File: src/rtl/mem_ctrl_pkg.sv
// ----------------------------------------------------------------------------
// mem_ctrl_pkg
// Shared types and helpers for the byte-serialising memory controller.
//   state_e      : controller FSM states
//   LEN1/2/4     : load/store byte-count codes
//   len_bytes()  : byte count for a length code (unknown codes are treated as 4)
//   insert_byte(): replace one byte lane of a little-endian word
// ----------------------------------------------------------------------------
package mem_ctrl_pkg;

  typedef enum logic [2:0] {
    MEM_CTRL_IDLE   = 3'd0,
    MEM_CTRL_IF_RD  = 3'd1,
    MEM_CTRL_MEM_RD = 3'd2,
    MEM_CTRL_MEM_WR = 3'd3,
    MEM_CTRL_DONE   = 3'd4
  } state_e;

  localparam int          WORD_W    = 32;
  localparam int          BYTE_W    = 8;
  localparam logic [2:0]  LEN1      = 3'd1;
  localparam logic [2:0]  LEN2      = 3'd2;
  localparam logic [2:0]  LEN4      = 3'd4;
  localparam logic [31:0] ZERO_WORD = 32'h0000_0000;

  function automatic logic [2:0] len_bytes(input logic [2:0] len);
    logic [2:0] n;
    case (len)
      LEN1:    n = 3'd1;
      LEN2:    n = 3'd2;
      LEN4:    n = 3'd4;
      default: n = 3'd4;
    endcase
    return n;
  endfunction

  function automatic logic [31:0] insert_byte(input logic [31:0] word,
                                              input logic [1:0]  idx,
                                              input logic [7:0]  b);
    logic [31:0] r;
    r = word;
    case (idx)
      2'd0:    r[7:0]   = b;
      2'd1:    r[15:8]  = b;
      2'd2:    r[23:16] = b;
      default: r[31:24] = b;
    endcase
    return r;
  endfunction

endpackage

File: src/rtl/mem_ctrl_if.sv
// ----------------------------------------------------------------------------
// mem_ctrl_if
// Bundles the IF requester, MEM requester and byte-wide RAM port of mem_ctrl.
//   IF side  : flush_i, if_req_i, if_addr_i -> if_done_o, if_inst_o
//   MEM side : mem_req_i, mem_we_i, mem_len_i, mem_addr_i, mem_wdata_i
//              -> mem_done_o, mem_rdata_o
//   RAM side : ram_addr_o, ram_wr_o, ram_dout_o <- ram_din_i
// modport slave  : the controller view
// modport master : the requester / RAM view
// ----------------------------------------------------------------------------
interface mem_ctrl_if #(
  parameter int ADDR_W = 32
);

  logic              flush_i;
  logic              if_req_i;
  logic [ADDR_W-1:0] if_addr_i;
  logic              if_done_o;
  logic [31:0]       if_inst_o;

  logic              mem_req_i;
  logic              mem_we_i;
  logic [2:0]        mem_len_i;
  logic [ADDR_W-1:0] mem_addr_i;
  logic [31:0]       mem_wdata_i;
  logic              mem_done_o;
  logic [31:0]       mem_rdata_o;

  logic [ADDR_W-1:0] ram_addr_o;
  logic              ram_wr_o;
  logic [7:0]        ram_dout_o;
  logic [7:0]        ram_din_i;

  modport slave (
    input  flush_i, if_req_i, if_addr_i,
    input  mem_req_i, mem_we_i, mem_len_i, mem_addr_i, mem_wdata_i,
    input  ram_din_i,
    output if_done_o, if_inst_o, mem_done_o, mem_rdata_o,
    output ram_addr_o, ram_wr_o, ram_dout_o
  );

  modport master (
    output flush_i, if_req_i, if_addr_i,
    output mem_req_i, mem_we_i, mem_len_i, mem_addr_i, mem_wdata_i,
    output ram_din_i,
    input  if_done_o, if_inst_o, mem_done_o, mem_rdata_o,
    input  ram_addr_o, ram_wr_o, ram_dout_o
  );

endinterface

File: src/rtl/mem_ctrl.sv
// ----------------------------------------------------------------------------
// mem_ctrl
// Arbitrates one byte-wide RAM port between instruction fetch (IF) and
// load/store (MEM). Fetches are 4 bytes, loads/stores 1, 2 or 4 bytes, all
// serialised little-endian. A one-cycle done pulse returns the result.
// Ports:
//   i_clk  : clock, rising edge
//   i_rst  : synchronous active-high reset
//   io_bus : mem_ctrl_if.slave (IF, MEM and RAM signals)
// All outputs are registered; requests are sampled only in IDLE, where MEM
// has priority over IF.
// ----------------------------------------------------------------------------
module mem_ctrl
  import mem_ctrl_pkg::*;
#(
  parameter int ADDR_W = 32
) (
  input  logic       i_clk,
  input  logic       i_rst,
  mem_ctrl_if.slave  io_bus
);

  localparam logic [ADDR_W-1:0] ADDR_ONE  = {{(ADDR_W-1){1'b0}}, 1'b1};
  localparam logic [ADDR_W-1:0] ADDR_ZERO = {ADDR_W{1'b0}};

  state_e            r_state, w_state;
  logic [2:0]        r_cnt, w_cnt;
  logic [2:0]        r_len, w_len;
  logic              r_is_if, w_is_if;
  logic [31:0]       r_buf, w_buf;
  logic [23:0]       r_wshift, w_wshift;
  logic              r_if_done, w_if_done;
  logic [31:0]       r_if_inst, w_if_inst;
  logic              r_mem_done, w_mem_done;
  logic [31:0]       r_mem_rdata, w_mem_rdata;
  logic [ADDR_W-1:0] r_ram_addr, w_ram_addr;
  logic              r_ram_wr, w_ram_wr;
  logic [7:0]        r_ram_dout, w_ram_dout;

  logic [1:0]        w_byte_idx;
  logic [31:0]       w_rd_word;

  // RAM data arriving in busy cycle k belongs to byte k-1.
  assign w_byte_idx = r_cnt[1:0] - 2'd1;

  // Next-state and next-output logic of the controller FSM.
  always_comb begin
    w_state     = r_state;
    w_cnt       = r_cnt;
    w_len       = r_len;
    w_is_if     = r_is_if;
    w_buf       = r_buf;
    w_wshift    = r_wshift;
    w_if_done   = 1'b0;
    w_if_inst   = r_if_inst;
    w_mem_done  = 1'b0;
    w_mem_rdata = r_mem_rdata;
    w_ram_addr  = r_ram_addr;
    w_ram_wr    = 1'b0;
    w_ram_dout  = r_ram_dout;

    // Shared shift-in: merge this cycle's RAM byte into the partial word.
    if (r_cnt != 3'd0) begin
      w_rd_word = insert_byte(r_buf, w_byte_idx, io_bus.ram_din_i);
    end else begin
      w_rd_word = r_buf;
    end

    case (r_state)
      MEM_CTRL_IDLE: begin
        if (io_bus.mem_req_i) begin
          w_is_if    = 1'b0;
          w_len      = len_bytes(io_bus.mem_len_i);
          w_cnt      = 3'd0;
          w_buf      = ZERO_WORD;
          w_ram_addr = io_bus.mem_addr_i;
          if (io_bus.mem_we_i) begin
            // First store byte goes out in the very next cycle.
            w_state    = MEM_CTRL_MEM_WR;
            w_ram_wr   = 1'b1;
            w_ram_dout = io_bus.mem_wdata_i[7:0];
            w_wshift   = io_bus.mem_wdata_i[31:8];
          end else begin
            w_state = MEM_CTRL_MEM_RD;
          end
        end else if (io_bus.if_req_i && !io_bus.flush_i) begin
          w_state    = MEM_CTRL_IF_RD;
          w_is_if    = 1'b1;
          w_len      = LEN4;
          w_cnt      = 3'd0;
          w_buf      = ZERO_WORD;
          w_ram_addr = io_bus.if_addr_i;
        end else begin
          w_state = MEM_CTRL_IDLE;
        end
      end

      MEM_CTRL_IF_RD, MEM_CTRL_MEM_RD: begin
        if ((r_state == MEM_CTRL_IF_RD) && io_bus.flush_i) begin
          // Abandon the fetch; if_inst_o keeps its previous value.
          w_state = MEM_CTRL_IDLE;
        end else begin
          w_cnt = r_cnt + 3'd1;
          w_buf = w_rd_word;
          if ((r_cnt + 3'd1) < r_len) begin
            w_ram_addr = r_ram_addr + ADDR_ONE;
          end else begin
            w_ram_addr = r_ram_addr;
          end
          if (r_cnt == r_len) begin
            w_state = MEM_CTRL_DONE;
            if (r_is_if) begin
              w_if_done = 1'b1;
              w_if_inst = w_rd_word;
            end else begin
              w_mem_done  = 1'b1;
              w_mem_rdata = w_rd_word;
            end
          end else begin
            w_state = r_state;
          end
        end
      end

      MEM_CTRL_MEM_WR: begin
        if ((r_cnt + 3'd1) < r_len) begin
          w_cnt      = r_cnt + 3'd1;
          w_ram_addr = r_ram_addr + ADDR_ONE;
          w_ram_wr   = 1'b1;
          w_ram_dout = r_wshift[7:0];
          w_wshift   = {8'h00, r_wshift[23:8]};
        end else begin
          w_state    = MEM_CTRL_DONE;
          w_mem_done = 1'b1;
        end
      end

      MEM_CTRL_DONE: begin
        w_state = MEM_CTRL_IDLE;
      end

      default: begin
        w_state = MEM_CTRL_IDLE;
      end
    endcase
  end

  // State and output registers with synchronous reset.
  always_ff @(posedge i_clk) begin
    if (i_rst) begin
      r_state     <= MEM_CTRL_IDLE;
      r_cnt       <= 3'd0;
      r_len       <= 3'd0;
      r_is_if     <= 1'b0;
      r_buf       <= ZERO_WORD;
      r_wshift    <= 24'h00_0000;
      r_if_done   <= 1'b0;
      r_if_inst   <= ZERO_WORD;
      r_mem_done  <= 1'b0;
      r_mem_rdata <= ZERO_WORD;
      r_ram_addr  <= ADDR_ZERO;
      r_ram_wr    <= 1'b0;
      r_ram_dout  <= 8'h00;
    end else begin
      r_state     <= w_state;
      r_cnt       <= w_cnt;
      r_len       <= w_len;
      r_is_if     <= w_is_if;
      r_buf       <= w_buf;
      r_wshift    <= w_wshift;
      r_if_done   <= w_if_done;
      r_if_inst   <= w_if_inst;
      r_mem_done  <= w_mem_done;
      r_mem_rdata <= w_mem_rdata;
      r_ram_addr  <= w_ram_addr;
      r_ram_wr    <= w_ram_wr;
      r_ram_dout  <= w_ram_dout;
    end
  end

  assign io_bus.if_done_o   = r_if_done;
  assign io_bus.if_inst_o   = r_if_inst;
  assign io_bus.mem_done_o  = r_mem_done;
  assign io_bus.mem_rdata_o = r_mem_rdata;
  assign io_bus.ram_addr_o  = r_ram_addr;
  assign io_bus.ram_wr_o    = r_ram_wr;
  assign io_bus.ram_dout_o  = r_ram_dout;

endmodule

File: src/flat_wrapper.sv
// flat-port wrapper written by rule: the top's interface ports become plain ports
module mem_ctrl_flat import mem_ctrl_pkg::*;
#(
  parameter int ADDR_W = 32
)
  (i_clk, i_rst, io_bus_flush_i, io_bus_if_req_i, io_bus_if_addr_i, io_bus_mem_req_i, io_bus_mem_we_i, io_bus_mem_len_i, io_bus_mem_addr_i, io_bus_mem_wdata_i, io_bus_ram_din_i, io_bus_if_done_o, io_bus_if_inst_o, io_bus_mem_done_o, io_bus_mem_rdata_o, io_bus_ram_addr_o, io_bus_ram_wr_o, io_bus_ram_dout_o);
  mem_ctrl_if #(.ADDR_W(ADDR_W)) io_bus_i ();
  input  logic i_clk;
  input  logic i_rst;
  input wire logic [$bits(io_bus_i.flush_i)-1:0] io_bus_flush_i;
  input wire logic [$bits(io_bus_i.if_req_i)-1:0] io_bus_if_req_i;
  input wire logic [$bits(io_bus_i.if_addr_i)-1:0] io_bus_if_addr_i;
  input wire logic [$bits(io_bus_i.mem_req_i)-1:0] io_bus_mem_req_i;
  input wire logic [$bits(io_bus_i.mem_we_i)-1:0] io_bus_mem_we_i;
  input wire logic [$bits(io_bus_i.mem_len_i)-1:0] io_bus_mem_len_i;
  input wire logic [$bits(io_bus_i.mem_addr_i)-1:0] io_bus_mem_addr_i;
  input wire logic [$bits(io_bus_i.mem_wdata_i)-1:0] io_bus_mem_wdata_i;
  input wire logic [$bits(io_bus_i.ram_din_i)-1:0] io_bus_ram_din_i;
  output wire logic [$bits(io_bus_i.if_done_o)-1:0] io_bus_if_done_o;
  output wire logic [$bits(io_bus_i.if_inst_o)-1:0] io_bus_if_inst_o;
  output wire logic [$bits(io_bus_i.mem_done_o)-1:0] io_bus_mem_done_o;
  output wire logic [$bits(io_bus_i.mem_rdata_o)-1:0] io_bus_mem_rdata_o;
  output wire logic [$bits(io_bus_i.ram_addr_o)-1:0] io_bus_ram_addr_o;
  output wire logic [$bits(io_bus_i.ram_wr_o)-1:0] io_bus_ram_wr_o;
  output wire logic [$bits(io_bus_i.ram_dout_o)-1:0] io_bus_ram_dout_o;
  assign io_bus_i.flush_i = io_bus_flush_i;
  assign io_bus_i.if_req_i = io_bus_if_req_i;
  assign io_bus_i.if_addr_i = io_bus_if_addr_i;
  assign io_bus_i.mem_req_i = io_bus_mem_req_i;
  assign io_bus_i.mem_we_i = io_bus_mem_we_i;
  assign io_bus_i.mem_len_i = io_bus_mem_len_i;
  assign io_bus_i.mem_addr_i = io_bus_mem_addr_i;
  assign io_bus_i.mem_wdata_i = io_bus_mem_wdata_i;
  assign io_bus_i.ram_din_i = io_bus_ram_din_i;
  assign io_bus_if_done_o = io_bus_i.if_done_o;
  assign io_bus_if_inst_o = io_bus_i.if_inst_o;
  assign io_bus_mem_done_o = io_bus_i.mem_done_o;
  assign io_bus_mem_rdata_o = io_bus_i.mem_rdata_o;
  assign io_bus_ram_addr_o = io_bus_i.ram_addr_o;
  assign io_bus_ram_wr_o = io_bus_i.ram_wr_o;
  assign io_bus_ram_dout_o = io_bus_i.ram_dout_o;
  mem_ctrl #(.ADDR_W(ADDR_W)) u_core (.i_clk(i_clk), .i_rst(i_rst), .io_bus(io_bus_i));
endmodule
File: config.mk
export PLATFORM = ihp-sg13g2
export DESIGN_NAME = mem_ctrl_flat
export DESIGN_NICKNAME = d
export VERILOG_FILES = /design/src/rtl/mem_ctrl_pkg.sv /design/src/rtl/mem_ctrl_if.sv /design/src/rtl/mem_ctrl.sv /design/src/flat_wrapper.sv
export SDC_FILE = /design/constraint.sdc
export NUM_CORES = 1
export LEC_CHECK = 0
export ABC_AREA = 1
export BUFFER_PORTS_ARGS = -buffer_cell sg13g2_buf_2
export CAP_MARGIN = 20
export CELL_PAD_IN_SITES_DETAIL_PLACEMENT = 1
export CELL_PAD_IN_SITES_GLOBAL_PLACEMENT = 1
export CORE_ASPECT_RATIO = 1.25
export CORE_UTILIZATION = 46
export DETAILED_ROUTE_END_ITERATION = 6
export PLACE_DENSITY_LB_ADDON = 0.1
export SLEW_MARGIN = 40
export SYNTH_ARGS = -nofsm -noshare
export SYNTH_HDL_FRONTEND = slang
export SYNTH_SLANG_ARGS = --single-unit
File: constraint.sdc
create_clock -name i_clk -period 4.78 [get_ports i_clk]
set_input_delay 0 -clock i_clk [delete_from_list [all_inputs] [get_ports i_clk]]
set_output_delay 0 -clock i_clk [all_outputs]
set_load 0.02 [all_outputs]
File: ihp-sg13g2_excerpts/config.mk
# From ihp-sg13g2/config.mk (excerpt)
# A value set with ?= is a default, which the design's own settings replace.
export DONT_USE_CELLS += \
sg13g2_lgcp_1 \
sg13g2_sighold \
sg13g2_slgcp_1 \
sg13g2_dfrbp_2
export MIN_ROUTING_LAYER    ?= Metal2
export MAX_ROUTING_LAYER    ?= Metal5
File: ihp-sg13g2_excerpts/tech.lef
# From ihp-sg13g2/lef/sg13g2_tech.lef (excerpt)
LAYER Metal2
  TYPE ROUTING ;
  DIRECTION VERTICAL ;
  PITCH 0.48 ;
  WIDTH 0.20 ;
END Metal2
LAYER Metal3
  TYPE ROUTING ;
  DIRECTION HORIZONTAL ;
  PITCH 0.42 ;
  WIDTH 0.20 ;
END Metal3
LAYER Metal4
  TYPE ROUTING ;
  DIRECTION VERTICAL ;
  PITCH 0.48 ;
  WIDTH 0.20 ;
END Metal4
LAYER Metal5
  TYPE ROUTING ;
  DIRECTION HORIZONTAL ;
  PITCH 0.42 ;
  WIDTH 0.20 ;
END Metal5
# From ihp-sg13g2/lef/sg13g2_stdcell.lef (excerpt)
SITE CoreSite
  CLASS CORE ;
  SIZE 0.48 BY 3.78 ;
END CoreSite
File: ihp-sg13g2_excerpts/setRC.tcl
# From ihp-sg13g2/setRC.tcl (excerpt)
# kohm/um and pF/um, for estimates until the routed wires are extracted.
set_layer_rc -layer Metal2 -resistance 2.53519E-03 -capacitance 1.69121E-04
set_layer_rc -layer Metal3 -resistance 1.54329E-03 -capacitance 1.82832E-04
set_layer_rc -layer Metal4 -resistance 6.31424E-04 -capacitance 1.66454E-04
set_layer_rc -layer Metal5 -resistance 6.84051E-04 -capacitance 8.57431E-05
set_wire_rc -signal -resistance 2.07259E-03 -capacitance 1.73072E-04
set_wire_rc -clock -resistance 2.48603E-03 -capacitance 1.44812E-04
File: ihp-sg13g2_excerpts/cells.lib
/* An excerpt, not the whole library; the values are those that the flow read. It holds, for a
   selection of cell families, the type with the most instances after synthesis (run 1). Some cells
   of the worst setup path after layout (run 1) are included. Delay tables are given for some arcs
   of that path. Further tables are examples, with their first few index points only. Other cells,
   attributes and tables are omitted. */
/* ihp-sg13g2/lib/sg13g2_stdcell_typ_1p20V_25C.lib */
library (sg13g2_stdcell_typ_1p20V_25C) {
  delay_model : table_lookup;
  capacitive_load_unit (1,pf);
  leakage_power_unit : "1pW";
  time_unit : "1ns";
  voltage_unit : "1V";
  nom_temperature : 25;
  nom_voltage : 1.2;
  operating_conditions (sg13g2_stdcell_typ_1p20V_25C) {
    process : 1;
    temperature : 25;
    voltage : 1.2;
  }
  lu_table_template (TIMING_DELAY_7x7ds1) {
    variable_1 : input_net_transition;
    variable_2 : total_output_net_capacitance;
  }
  power_lut_template (passive_POWER_7x1ds1) {
    variable_1 : input_transition_time;
  }
  cell (sg13g2_a21oi_1) {
    area : 9.072;
    cell_leakage_power : 114.477;
    pin (Y) {
      direction : "output";
      function : "!((A1*A2)+B1)";
    }
    pin (A1) {
      direction : "input";
      capacitance : 0.00301392;
    }
    pin (A2) {
      direction : "input";
      capacitance : 0.00304949;
    }
    pin (B1) {
      direction : "input";
      capacitance : 0.00287829;
    }
  }
  cell (sg13g2_dfrbpq_1) {
    area : 48.9888;
    cell_leakage_power : 510.516;
    pin (Q) {
      direction : "output";
      function : "IQ";
    }
    pin (CLK) {
      direction : "input";
      capacitance : 0.00276968;
      internal_power () {
        rise_power (passive_POWER_7x1ds1) {
          index_1 ("0.0186, 0.0966");
          values ( \
            "0.0110468, 0.0106605" \
          );
        }
      }
    }
    pin (D) {
      direction : "input";
      capacitance : 0.00141962;
    }
    pin (RESET_B) {
      direction : "input";
      capacitance : 0.00508666;
    }
    ff (IQ,IQN) {
      clear : "RESET_B'";
      clocked_on : "CLK";
      next_state : "D";
    }
  }
  cell (sg13g2_dlygate4sd3_1) {
    area : 16.3296;
    pin (X) {
      direction : "output";
      function : "A";
      timing () {
        related_pin : "A";
        timing_sense : positive_unate;
        timing_type : combinational;
        cell_fall (TIMING_DELAY_7x7ds1) {
          index_1 ("0.0186, 0.0966, 0.174, 0.3294, 0.6408, 1.263, 2.5074");
          index_2 ("0.001, 0.0234, 0.039, 0.0648, 0.108, 0.18, 0.3");
          values ( \
            "0.35893, 0.437052, 0.476526, 0.536837, 0.634141, 0.794506, 1.061", \
            "0.402075, 0.480173, 0.51913, 0.579847, 0.677245, 0.837373, 1.10383", \
            "0.438218, 0.516379, 0.555918, 0.616099, 0.71346, 0.873871, 1.14025", \
            "0.499116, 0.577275, 0.61644, 0.677031, 0.774362, 0.93469, 1.20117", \
            "0.593103, 0.671387, 0.710501, 0.770994, 0.868489, 1.02876, 1.29527", \
            "0.727564, 0.805561, 0.84478, 0.905353, 1.00285, 1.16316, 1.42966", \
            "0.90967, 0.988401, 1.02775, 1.08858, 1.18601, 1.34632, 1.61288" \
          );
        }
      }
    }
    pin (A) {
      direction : "input";
      capacitance : 0.00150175;
    }
  }
  cell (sg13g2_inv_1) {
    area : 5.4432;
    cell_leakage_power : 63.0032;
    pin (Y) {
      direction : "output";
      function : "!(A)";
    }
    pin (A) {
      direction : "input";
      capacitance : 0.00286745;
    }
  }
  cell (sg13g2_nand2_1) {
    area : 7.2576;
    pin (Y) {
      direction : "output";
      function : "!(A*B)";
      timing () {
        related_pin : "A";
        timing_sense : negative_unate;
        timing_type : combinational;
        cell_rise (TIMING_DELAY_7x7ds1) {
          index_1 ("0.0186, 0.0966, 0.174, 0.3294, 0.6408, 1.263, 2.5074");
          index_2 ("0.001, 0.0234, 0.039, 0.0648, 0.108, 0.18, 0.3");
          values ( \
            "0.022718, 0.0868603, 0.130096, 0.20142, 0.320847, 0.520133, 0.85146", \
            "0.0437056, 0.129513, 0.174291, 0.246105, 0.365471, 0.565524, 0.89649", \
            "0.0541793, 0.163308, 0.213434, 0.287968, 0.407899, 0.606988, 0.938816", \
            "0.0673349, 0.215685, 0.278617, 0.36541, 0.493274, 0.695091, 1.0268", \
            "0.0822709, 0.29173, 0.37664, 0.49014, 0.644312, 0.865312, 1.20561", \
            "0.0964593, 0.388683, 0.511224, 0.665425, 0.871485, 1.1448, 1.53076", \
            "0.10454, 0.507495, 0.681373, 0.905076, 1.19194, 1.56387, 2.05647" \
          );
        }
      }
    }
    pin (A) {
      direction : "input";
      capacitance : 0.00288593;
    }
    pin (B) {
      direction : "input";
      capacitance : 0.00297812;
    }
  }
  cell (sg13g2_nor3_2) {
    area : 16.3296;
    pin (Y) {
      direction : "output";
      function : "!(A+B+C)";
      timing () {
        related_pin : "C";
        timing_sense : negative_unate;
        timing_type : combinational;
        cell_rise (TIMING_DELAY_7x7ds1) {
          index_1 ("0.0186, 0.0966, 0.174, 0.3294, 0.6408, 1.263, 2.5074");
          index_2 ("0.001, 0.0468, 0.078, 0.1296, 0.216, 0.36, 0.6");
          values ( \
            "0.0462979, 0.253526, 0.390759, 0.617562, 0.997037, 1.62928, 2.68308", \
            "0.0695274, 0.282839, 0.420789, 0.648393, 1.02916, 1.66096, 2.71514", \
            "0.0837911, 0.313448, 0.451341, 0.678827, 1.05892, 1.69223, 2.74592", \
            "0.103388, 0.372808, 0.514885, 0.74282, 1.1224, 1.75539, 2.80949", \
            "0.131708, 0.469908, 0.631673, 0.872589, 1.25616, 1.88833, 2.94145", \
            "0.171893, 0.606864, 0.806901, 1.08925, 1.50625, 2.1514, 3.20189", \
            "0.229713, 0.794729, 1.05377, 1.40776, 1.91268, 2.63493, 3.73142" \
          );
        }
      }
    }
    pin (A) {
      direction : "input";
      capacitance : 0.00575969;
    }
    pin (B) {
      direction : "input";
      capacitance : 0.0057518;
    }
    pin (C) {
      direction : "input";
      capacitance : 0.00557185;
    }
  }
  cell (sg13g2_o21ai_1) {
    area : 9.072;
    cell_leakage_power : 126.64;
    pin (Y) {
      direction : "output";
      function : "!((A1+A2)*B1)";
    }
    pin (A1) {
      direction : "input";
      capacitance : 0.00337155;
    }
    pin (A2) {
      direction : "input";
      capacitance : 0.0033406;
    }
    pin (B1) {
      direction : "input";
      capacitance : 0.00320963;
    }
  }
}
; ---- The excerpt's cells in the synthesized netlist (run 1)
[synth_cells_by_type]
columns = cell, n, total_area_um2
row1 = a21oi_1, 187, 1696.5
row2 = dfrbpq_1, 173, 8475.1
row3 = o21ai_1, 160, 1451.5
row4 = inv_1, 114, 620.5
row5 = nand2_1, 94, 682.2
row6 = nor3_2, 7, 114.3
row7 = types not in the excerpt (22), 321, 2959.4
row8 = total, 1056, 15999.5

; ---- Slew, load and delay along the final worst setup path (run 1)
; Loads are pin plus wire capacitance. Wire resistance can move a delay away from a plain table lookup.
[layout_launch]
kind = reg-to-reg
launch_clock_arrival_ns = 0.3700
[layout_path_arcs]
columns = cell, arc, edges, wire_delay_in_ns, input_slew_ns, fanout, load_pF, arc_delay_ns, out_arrival_ns
row1 = dfrbpq_1, CLK to Q, rise to rise, 0.0000, 0.0277, 3, 0.0179, 0.2099, 0.5799
row2 = nand2_2, B to Y, rise to fall, 0.0001, 0.0805, 4, 0.0222, 0.1032, 0.6832
row3 = nor3_2, C to Y, fall to rise, 0.0003, 0.0838, 3, 0.0152, 0.1312, 0.8148
row4 = nand4_1, A to Y, rise to fall, 0.0002, 0.1322, 3, 0.0180, 0.2378, 1.0528
row5 = nor3_2, C to Y, fall to rise, 0.0003, 0.2318, 3, 0.0127, 0.1536, 1.2067
row6 = nand4_1, A to Y, rise to fall, 0.0000, 0.1381, 3, 0.0161, 0.2236, 1.4304
row7 = nor3_2, C to Y, fall to rise, 0.0002, 0.2131, 2, 0.0093, 0.1320, 1.5626
row8 = nand4_1, A to Y, rise to fall, 0.0001, 0.1176, 4, 0.0215, 0.2625, 1.8252
row9 = nor3_2, C to Y, fall to rise, 0.0002, 0.2662, 5, 0.0241, 0.2229, 2.0483
row10 = nand3_1, A to Y, rise to fall, 0.0002, 0.2081, 3, 0.0190, 0.2310, 2.2796
row11 = nor3_2, C to Y, fall to rise, 0.0002, 0.2026, 2, 0.0110, 0.1390, 2.4187
row12 = nand3_1, A to Y, rise to fall, 0.0001, 0.1250, 3, 0.0196, 0.2040, 2.6228
row13 = nor3_2, C to Y, fall to rise, 0.0002, 0.1907, 4, 0.0175, 0.1702, 2.7933
row14 = nand2_1, A to Y, rise to fall, 0.0002, 0.1589, 1, 0.0056, 0.0903, 2.8838
row15 = xnor2_1, B to Y, fall to fall, 0.0000, 0.0658, 1, 0.0035, 0.1016, 2.9855
row16 = nand2_1, A to Y, fall to rise, 0.0000, 0.0491, 1, 0.0036, 0.0394, 3.0249
row17 = a21oi_1, A1 to Y, rise to fall, 0.0000, 0.0517, 1, 0.0021, 0.0566, 3.0815
row18 = dlygate4sd3_1, A to X, fall to fall, 0.0000, 0.0469, 1, 0.0020, 0.3782, 3.4597
[layout_path_end]
arrival_time_ns = 3.4598
t_required_ns = 5.0390
setup_slack_ns = 1.5792

==> metrics.txt, run 1 <==
Worst slew margin=85.44%; final hold viol count=0; Max Root-Sink Buffers=3; Setup TNS Final=0 ns; Netlist Area Pre-Place=16000 um^2; leak pwr=698.6 nW; Cell variety after synth=28; Worst setup EP type=register; PwrDens=199.4 nW/um^2; root buf cell=buf_8; DP Worst Slack=1.997 ns; first-pass iteration count of the detailed router=5; failing checks=max-fanout violations; most common cell after layout, fill and taps aside=buf_2; routability cong.=0.5777; placed cell area=19360 um^2; ANT nets after route=0; critical setup path kind=register to register; die area=49150 um^2; Ant. Diodes=0; clock-pin transition on the worst setup and hold timing paths=0.03 ns; worst hold path class=input pin to register; dominant synthesized flop cell=dfrbpq_1; Power, Total=0.004435 W; ratio of cells with drive above 1 in the final layout=17.46%; Total GRT Usage=11.83%; max-cap violation count=0; TritonCTS Sinks=173; worst slew pin tran=0.3650 ns; aggregate routed wire length=43.50 mm; RSZ-0062 raised after global routing=no; initial drt markers=621; Worst path slowest cell=dlygate4sd3_1; Die X=201.8 um; crit path cell chain=nand2_2, nor3_2, nand4_1, nor3_2, nand4_1, nor3_2, nand4_1, nor3_2, nand3_1, nor3_2, nand3_1, nor3_2, nand2_1, xnor2_1, nand2_1, a21oi_1, dlygate4sd3_1; clk_skew=0.01303 ns; post-CTS sizing=0; vias per inst=5.682; Remaining Overflow, GRT=0; Core ar.=33900 um^2; Slowest Stage Delay on Critical Path=0.38 ns; run status=complete, but fails checks; TritonCTS clock tree=built; Final nets=1711; Hold Slack=0.01923 ns; synthesized area per cell=15.15 um^2; Max Slew Vio Count=0; max-fanout violation count=1; initial core utilization=47.20%; Boundary Pins=220; worst-skew pair later-pin latency=0.38 ns; final worst setup slack=1.579 ns; Residual DRC=0; critical path fanouts, max=5; most frequent CP cell=nor3_2; DIE HEIGHT=243.5 um; # Post-CTS Setup Buffers=0; Area growth, synth to finish=38.98%; CP startpoint kind=register; period utilization=66.96%; drt wl/cell=27.03 um; initial antenna violation count=0; FF/Latch Area=8475 um^2; Final min period=3.201 ns; H-tree depth=5; via count=9143; Critical Path AT=3.46 ns; DP HPWL=30.57 mm; vias in the first global route=9539; f_max=312.4 MHz; Fill cells=2301; first-pass GRT wire length=67.50 mm; Rows=54; footprint of the multi-input gates=6272 um^2; Synth warnings=1; largest net degree at the start of global routing=17; Peak VDD IR=10.18 mV; Setup-failing EPs final=0; Syn Inst Count=1056; tap cells=0; register area share after synthesis=52.97%; most frequent cells in the layout=buf_2 (219), a21oi_1 (187), dfrbpq_1 (173), tiehi (173), o21ai_1 (160); Yosys reg bits=173; cts bufs inserted=49; Design Area, Final=22240 um^2; Worst EP required=5.04 ns; number of port buffers=219
## final timing paths
path,cells past startpoint,slack [ns],start,to
worst max register to register,17,1.58,u_core.io_bus.ram_addr_o[1]$_SDFFE_PP0P_,u_core.io_bus.ram_addr_o[28]$_SDFFE_PP0P_
worst max-delay path,17,1.58,u_core.io_bus.ram_addr_o[1]$_SDFFE_PP0P_,u_core.io_bus.ram_addr_o[28]$_SDFFE_PP0P_
worst min register to register,2,0.28,u_core.io_bus.if_inst_o[8]$_SDFFE_PP0P_,u_core.io_bus.if_inst_o[8]$_SDFFE_PP0P_
worst min-delay path,6,0.02,io_bus_if_addr_i[15],u_core.io_bus.ram_addr_o[15]$_SDFFE_PP0P_
## layer usage
layer | routed length [um] | global-route usage, % | vias to the layer above
Metal1 | - | - | 4615
Metal5 | 0 | 0 | -
Metal2 | 24710 | 33.01 | 4304
Metal4 | 1621 | 0.3774 | 0
Metal3 | 17160 | 16.13 | 224
## layout make-up
type                       count  area share (%)
inverter                     115           2.823
timing repair buffer         401           18.14
tie                          173           5.646
sequential                   173           38.11
clock inverter                13          0.3182
multi-input combinational    685           28.20
clock buffer                  49           6.763
## synthesized netlist by cell type (2+ instances only)
cell type  instances  area share, %
dfrbpq_1         173             53
nand3_1           14           0.79
mux2_1             7           0.79
nand2_1           94            4.3
buf_1             80            3.6
xnor2_1           11            1.0
a21oi_1          187             11
a22oi_1           44            3.0
nand2_2            2           0.14
a21o_1             4           0.32
nor3_1             7           0.40
nor2b_1           49            2.8
nand2b_1          13           0.74
nand4_1            6           0.41
nor2_1            67            3.0
nor3_2             7           0.71
inv_1            114            3.9
o21ai_1          160            9.1
xor2_1             3           0.27
a221oi_1           6           0.54
## stage by stage
stage / instances / utilization [%]
floorplan: 1228 / -
global placement: 1467 / 57.10
detailed placement: 1467 / 57.10
CTS: 1609 / 65.60
global route: 1609 / 65.60
finish: 1609 / 65.60
## report_power, final
group / switching (W) / total, W / internal (W)
Combinational: 0.000444 / 0.000707 / 0.000263
Sequential: 0.0000765 / 0.00224 / 0.00216
Clock: 0.000487 / 0.00149 / 0.00100
## timing repair
item                                    in CTS  in global routing
endpoints found under the hold margin       65                  0
hold buffers                                80                  0
endpoints found under the setup margin       0                  0
## cells by family after synthesis
logic type | Yosys count | share of synthesized area [%]
buf+inv | 197 | 7.791
flops | 173 | 52.97
mux | 7 | 0.7938
xor+xnor | 14 | 1.270
simple gates | 262 | 13.52
other cells | 1 | 0.04536
compound gates | 402 | 23.61
## worst max-delay path, delay by kind of cell (launching register included)
| family | cells | cell delay, ns |
|---|---|---|
| compound gates | 1 | 0.06 |
| xor+xnor | 1 | 0.10 |
| buf+inv | 1 | 0.38 |
| flops | 1 | 0.21 |
| simple gates | 14 | 2.32 |
## sequential cells by signal, indices dropped and copies added (netlist names), 3 cells and up
register                   count
u_core.io_bus.if_inst_o       32
u_core.io_bus.mem_rdata_o     32
u_core.io_bus.ram_addr_o      32
u_core.r_buf                  32
u_core.r_wshift               24
u_core.io_bus.ram_dout_o       8
u_core.r_cnt                   3
u_core.r_len                   3
u_core.r_state                 3
(Power assumes the default switching activity.)
==> run 2, diff against run 1 <==
CORE_UTILIZATION = 43   (was 46)
clock period = 3.3 ns   (was 4.78 ns; I/O delays follow)
==> run 2 against run 1 <==
Compared with the run above:
- the flow still finishes with violations (max-fanout violations)
- clock-buffer cell count did not move
- flip-flop and latch count unchanged
- clock skew shrank 0.0079 ns
- non-clock buffer count grew 2
- global-route usage decreased by 1.3 points
- first-iteration DRC count is 26% lower
- critical path depth decreased by 1
- worst setup slack got worse by 1.1 ns
- critical path type unchanged
- largest cell class unchanged
==> metrics.txt, run 2 (same netlist as run 1, synthesis figures left out) <==
run status=complete, but fails checks; failing checks=max-fanout violations; Worst setup EP type=register; aggregate routed wire length=40.53 mm; Comb pwr share=15.7%; crit path cell chain=nand2_2, nor3_2, nand4_1, nor3_2, nand4_1, nor3_2, nand4_1, nor3_2, nand3_1, nor3_2, nand3_1, nor3_2, nand2_1, xnor2_1, nand2_1, a21oi_1; reg2reg start=u_core.io_bus.ram_addr_o[1]$_SDFFE_PP0P_; Util after Layout=61.13%; first-pass iteration count of the detailed router=4; Power, Total=0.006378 W; wl on Metal2=23.20 mm; PwrDens=286.8 nW/um^2; most common cell after layout, fill and taps aside=buf_2; Peak VDD IR=4.105 mV; routability cong.=0.5803; placed cell area=19390 um^2; Setup-failing EPs final=0; max-cap violation count=0; max-fanout violation count=1; DIE HEIGHT=250.7 um; Final nets=1713; f_max=353.8 MHz; TritonCTS Sinks=173; CP startpoint=u_core.io_bus.ram_addr_o[1]$_SDFFE_PP0P_; Area growth, synth to finish=38.96%; critical setup path kind=register to register; most frequent cells in the layout=buf_2 (219), a21oi_1 (187), dfrbpq_1 (173), tiehi (173), o21ai_1 (160); worst-skew pair later-pin latency=0.37 ns; cts bufs inserted=49; Final min period=2.826 ns; leak pwr=856.1 nW; Metal3 Wirelength=16.46 mm; final hold viol count=0; Metal4 WL post-DR=869 um; ratio of cells with drive above 1 in the final layout=17.44%; Boundary Pins=220; Critical Path AT=3.07 ns; Total GRT Usage=10.49%; Max Slew Vio Count=0; period utilization=85.65%; number of port buffers=219; initial core utilization=43.99%; CTS Hold Bufs=78; initial drt markers=458; Remaining Overflow, GRT=0; tap cells=0; drt wl/cell=25.16 um; initial antenna violation count=0; H-tree depth=5; worst slew pin tran=0.3130 ns; most frequent CP cell=nor3_2; # Post-CTS Setup Buffers=0; Min-Delay Startpoint=io_bus_mem_addr_i[3]; root buf cell=buf_8; Setup TNS Final=0 ns; DP HPWL=30.19 mm; worst hold path class=input pin to register; Ant. Diodes=0; Design Area, Final=22240 um^2; first-pass GRT wire length=63.53 mm; Die X=207.5 um; vias in the first global route=9335; clock-pin transition on the worst setup and hold timing paths=0.03 ns; Max Root-Sink Buffers=3; Residual DRC=0; clk_skew=0.005176 ns; Sw Pwr=0.001415 W; Internal Power=0.004962 W; Rows=56; die area=52030 um^2; highest metal used=Metal5; Worst EP required=3.54 ns; Clock power frac=33.5%; Worst path slowest cell=nand4_1; Switching Share=22.19%; critical path fanouts, max=5; RSZ-0062 raised after global routing=no; ANT nets after route=0; vias per inst=5.384; post-CTS sizing=0; Core ar.=36380 um^2; Slowest Stage Delay on Critical Path=0.25 ns; Flop pwr share=50.7%; TritonCTS clock tree=built; CP startpoint kind=register; via count=8673; Worst slew margin=87.52%; largest net degree at the start of global routing=17
run 2: cell types whose count changed in the layout (fill, tap and decap cells not counted), sizes merged:
cell	change
dlygate4sd3	-2
buf	+4
run 2: through the flow:
stage	std cells	hold WS (ns)	setup slack, ns
2_1_floorplan	1228	0.1284	0.9877
3_3_place_gp	1471	0.1934	0.6471
3_5_place_dp	1471	0.1871	0.5081
4_1_cts	1611	0.004178	0.4985
5_1_grt	1611	0.001685	0.09542
6_report	1611	0.01132	0.4736
run 2: layout make-up:
class,instances,area (um^2)
Tie cell,173,1256
Inverter,115,627.8
Timing Repair Buffer,403,4030
Sequential cell,173,8475
Clock buffer,49,1504
Fill cell,2479,14140
Clock inverter,13,70.76
Multi-Input combinational cell,685,6272
run 2: path summary, 6_finish.rpt:
path                                                                   to  cells after the start  slack (ns)
worst min register to register   u_core.io_bus.if_inst_o[27]$_SDFFE_PP0P_                      2        0.28
worst max-delay path            u_core.io_bus.ram_addr_o[28]$_SDFFE_PP0P_                     16        0.47
worst min-delay path             u_core.io_bus.ram_addr_o[3]$_SDFFE_PP0P_                      5        0.01
worst max register to register  u_core.io_bus.ram_addr_o[28]$_SDFFE_PP0P_                     16        0.47
run 2: routing by layer:
metal	vias up	global-route usage, %
Metal1	4605	-
Metal2	3942	27.81
Metal3	124	15.36
Metal4	2	0
Metal5	-	0
run 2: power by group through the flow:
stage                     Clock [W]  Sequential (W)  Combinational [W]
final                       0.00214         0.00324            0.00100
after global routing        0.00227         0.00326            0.00112
after CTS                   0.00217         0.00324           0.000999
after detailed placement          0         0.00326           0.000928
after global placement            0         0.00326           0.000915
after floorplan                   0         0.00333           0.000490
run 2: critical path, delay by kind of cell (launching register included):
kind | cells | cell delay, ns
AND/OR/NAND/NOR | 14 | 2.33
AO/OA/AOI/OAI | 1 | 0.07
XOR/XNOR | 1 | 0.08
flip-flops | 1 | 0.21
==> run 3, diff against run 2 <==
CORE_UTILIZATION = 38   (was 43)
clock period = 2.53 ns   (was 3.3 ns; I/O delays follow)
==> run 3 against run 2 <==
Compared with the run above:
- the run still ends with max-fanout violations unresolved
- sequential power grew 31%
- register-to-register slack lost 0.41 ns
- worst hold slack lost 0.0051 ns
- fmax grew 15%
- first-iteration DRC count shrank 24%
- core utilization shrank 7.0 points
- design area grew 1.1%
- clock power grew 31%
- routed wire length shrank 0.31%
==> metrics.txt, run 3 (same netlist as run 1, synthesis figures left out) <==
run status=complete, but fails checks; failing checks=max-fanout violations; Max Slew Vio Count=0; critical path fanouts, max=4; final hold viol count=0; Setup-failing EPs final=0; Worst path slowest cell=dfrbpq_2; Crit. path cell count=18; Remaining Overflow, GRT=0; most frequent CP cell=nor3_2; Ant. Diodes=0; critical setup path kind=register to register; DP HPWL=30.72 mm; vias per inst=5.276; Critical Path AT=2.72 ns; Rows=60; Comb pwr share=15.6%; Die X=218.5 um; Sw Pwr=0.001856 W; crit path cell chain=nand2_2, nor3_2, nand4_1, buf_2, nor3_2, nand4_1, buf_2, nor3_2, nand4_1, nor3_2, nand3_1, nor3_2, nand3_1, nor3_2, buf_1, nand4_1, nand3_1, a21oi_1; initial core utilization=38.58%; most common cell after layout, fill and taps aside=buf_2; DIE HEIGHT=264.4 um; Metal4 WL post-DR=582 um; Fill cells=2869; Core ar.=41480 um^2; Worst R2R Path Depth=18; aggregate routed wire length=40.41 mm; routability cong.=0.5711; Worst Path Buf+Inv=3; Metal3 Wirelength=16.41 mm; ANT nets after route=0; initial antenna violation count=0; Slowest Stage Delay on Critical Path=0.19 ns; PwrDens=371.0 nW/um^2; max-cap violation count=0; tap cells=0; worst-skew pair later-pin latency=0.37 ns; number of port buffers=219; Max Root-Sink Buffers=3; wl on Metal2=23.41 mm; Internal Power=0.006479 W; cts bufs inserted=49; Clock power frac=33.7%; Residual DRC=0; leak pwr=1174 nW; critical path's top delay family=simple AND/OR/NAND/NOR gates; Worst setup EP type=register; clk_skew=0.009004 ns; Total GRT Usage=9.175%; ratio of cells with drive above 1 in the final layout=17.62%; first-pass GRT wire length=61.80 mm; die area=57790 um^2; Switching Share=22.27%; RSZ-0062 raised after global routing=yes; clock-pin transition on the worst setup and hold timing paths=0.03 ns; Worst slew margin=85.78%; Final min period=2.468 ns; Final nets=1742; first-pass iteration count of the detailed router=4; Area growth, synth to finish=40.44%; CP startpoint kind=register; f_max=405.1 MHz; footprint of the multi-input gates=6272 um^2; worst slew pin tran=0.3565 ns; TritonCTS clock tree=built; TritonCTS Sinks=173; period utilization=97.56%; Setup TNS Final=0 ns; via count=8653; largest net degree at the start of global routing=17; Flop pwr share=50.7%; most frequent cells in the layout=buf_2 (223), a21oi_1 (187), tiehi (173), dfrbpq_1 (171), o21ai_1 (160); Power, Total=0.008337 W; H-tree depth=5; Boundary Pins=220; Worst EP required=2.78 ns; vias in the first global route=9176; root buf cell=buf_8; max-fanout violation count=1; worst hold path class=input pin to register; Min-Delay Path Depth=5; initial drt markers=350; drt wl/cell=24.64 um; Peak VDD IR=6.691 mV; FF/Latch Area=8479 um^2
==> run 3: cell types whose count changed in the layout (fill, tap and decap cells not counted) <==
cell      previous run  this run
dfrbpq_1           173       171
buf_4                0         2
buf_1              106       129
dfrbpq_2             0         2
buf_2              219       223
==> run 3: what timing repair did <==
item                       in CTS  in global routing
hold endpoints to repair       60                  0
pin swaps                       2                 13
gates resized for setup         0                  2
setup buffers                   2                 18
setup endpoints to repair       5                  7
hold buffers                   78                  0
==> run 3: power groups by stage <==
stage / registers, W / logic (W) / clock network [W]
6_report: 0.00423 / 0.00130 / 0.00281
5_1_grt: 0.00425 / 0.00145 / 0.00299
4_1_cts: 0.00423 / 0.00131 / 0.00286
2_1_floorplan: 0.00434 / 0.000639 / 0
3_5_place_dp: 0.00426 / 0.00122 / 0
3_3_place_gp: 0.00425 / 0.00120 / 0
==> run 3: through the flow <==
step | area, um^2 | std cells | hold slack, ns | setup slack, ns | util, %
final | 22470 | 1640 | 0.006258 | 0.06165 | 54.18
after global routing | 22470 | 1640 | 0.006222 | -0.1373 | 54.18
after CTS | 22330 | 1622 | 0.0002644 | 0.01031 | 53.85
after detailed placement | 19460 | 1480 | 0.2009 | -0.08476 | 46.92
after global placement | 19460 | 1480 | 0.1953 | 0.02779 | 46.92
after floorplan | 17250 | 1228 | 0.1284 | 0.2177 | -
==> run 3: layout make-up <==
type	count	share of cell area [%]
Inverter	115	2.794
Clock buffer	49	6.694
Tie cell	173	5.587
Multi-Input combinational cell	685	27.91
Clock inverter	13	0.3149
Sequential cell	173	37.73
Timing Repair Buffer	432	18.97
==> run 3: per-layer routing <==
metal	part of all wire [%]	track usage (%)
Metal4	1.4	0
Metal2	58	24.57
Metal3	41	13.39
Metal5	0	0
==> run 3: worst reg2reg max path: stages, from the launching register on <==
cell,delay [ns]
dfrbpq_2,0.19
nand2_2,0.07
nor3_2,0.12
nand4_1,0.13
buf_2,0.11
nor3_2,0.12
nand4_1,0.11
buf_2,0.11
nor3_2,0.08
nand4_1,0.16
nor3_2,0.16
nand3_1,0.19
nor3_2,0.14
nand3_1,0.17
nor3_2,0.17
buf_1,0.10
nand4_1,0.09
nand3_1,0.06
a21oi_1,0.06
==> run 3: worst paths after layout <==
check / slack (ns) / start / endpoint
max: 0.06 / u_core.io_bus.ram_addr_o[0]$_SDFFE_PP0P_ / u_core.io_bus.ram_addr_o[29]$_SDFFE_PP0P_
min: 0.006 / io_bus_if_addr_i[9] / u_core.io_bus.ram_addr_o[9]$_SDFFE_PP0P_
max reg2reg: 0.06 / u_core.io_bus.ram_addr_o[0]$_SDFFE_PP0P_ / u_core.io_bus.ram_addr_o[29]$_SDFFE_PP0P_
min reg2reg: 0.28 / u_core.io_bus.mem_rdata_o[0]$_SDFFE_PP0P_ / u_core.io_bus.mem_rdata_o[0]$_SDFFE_PP0P_
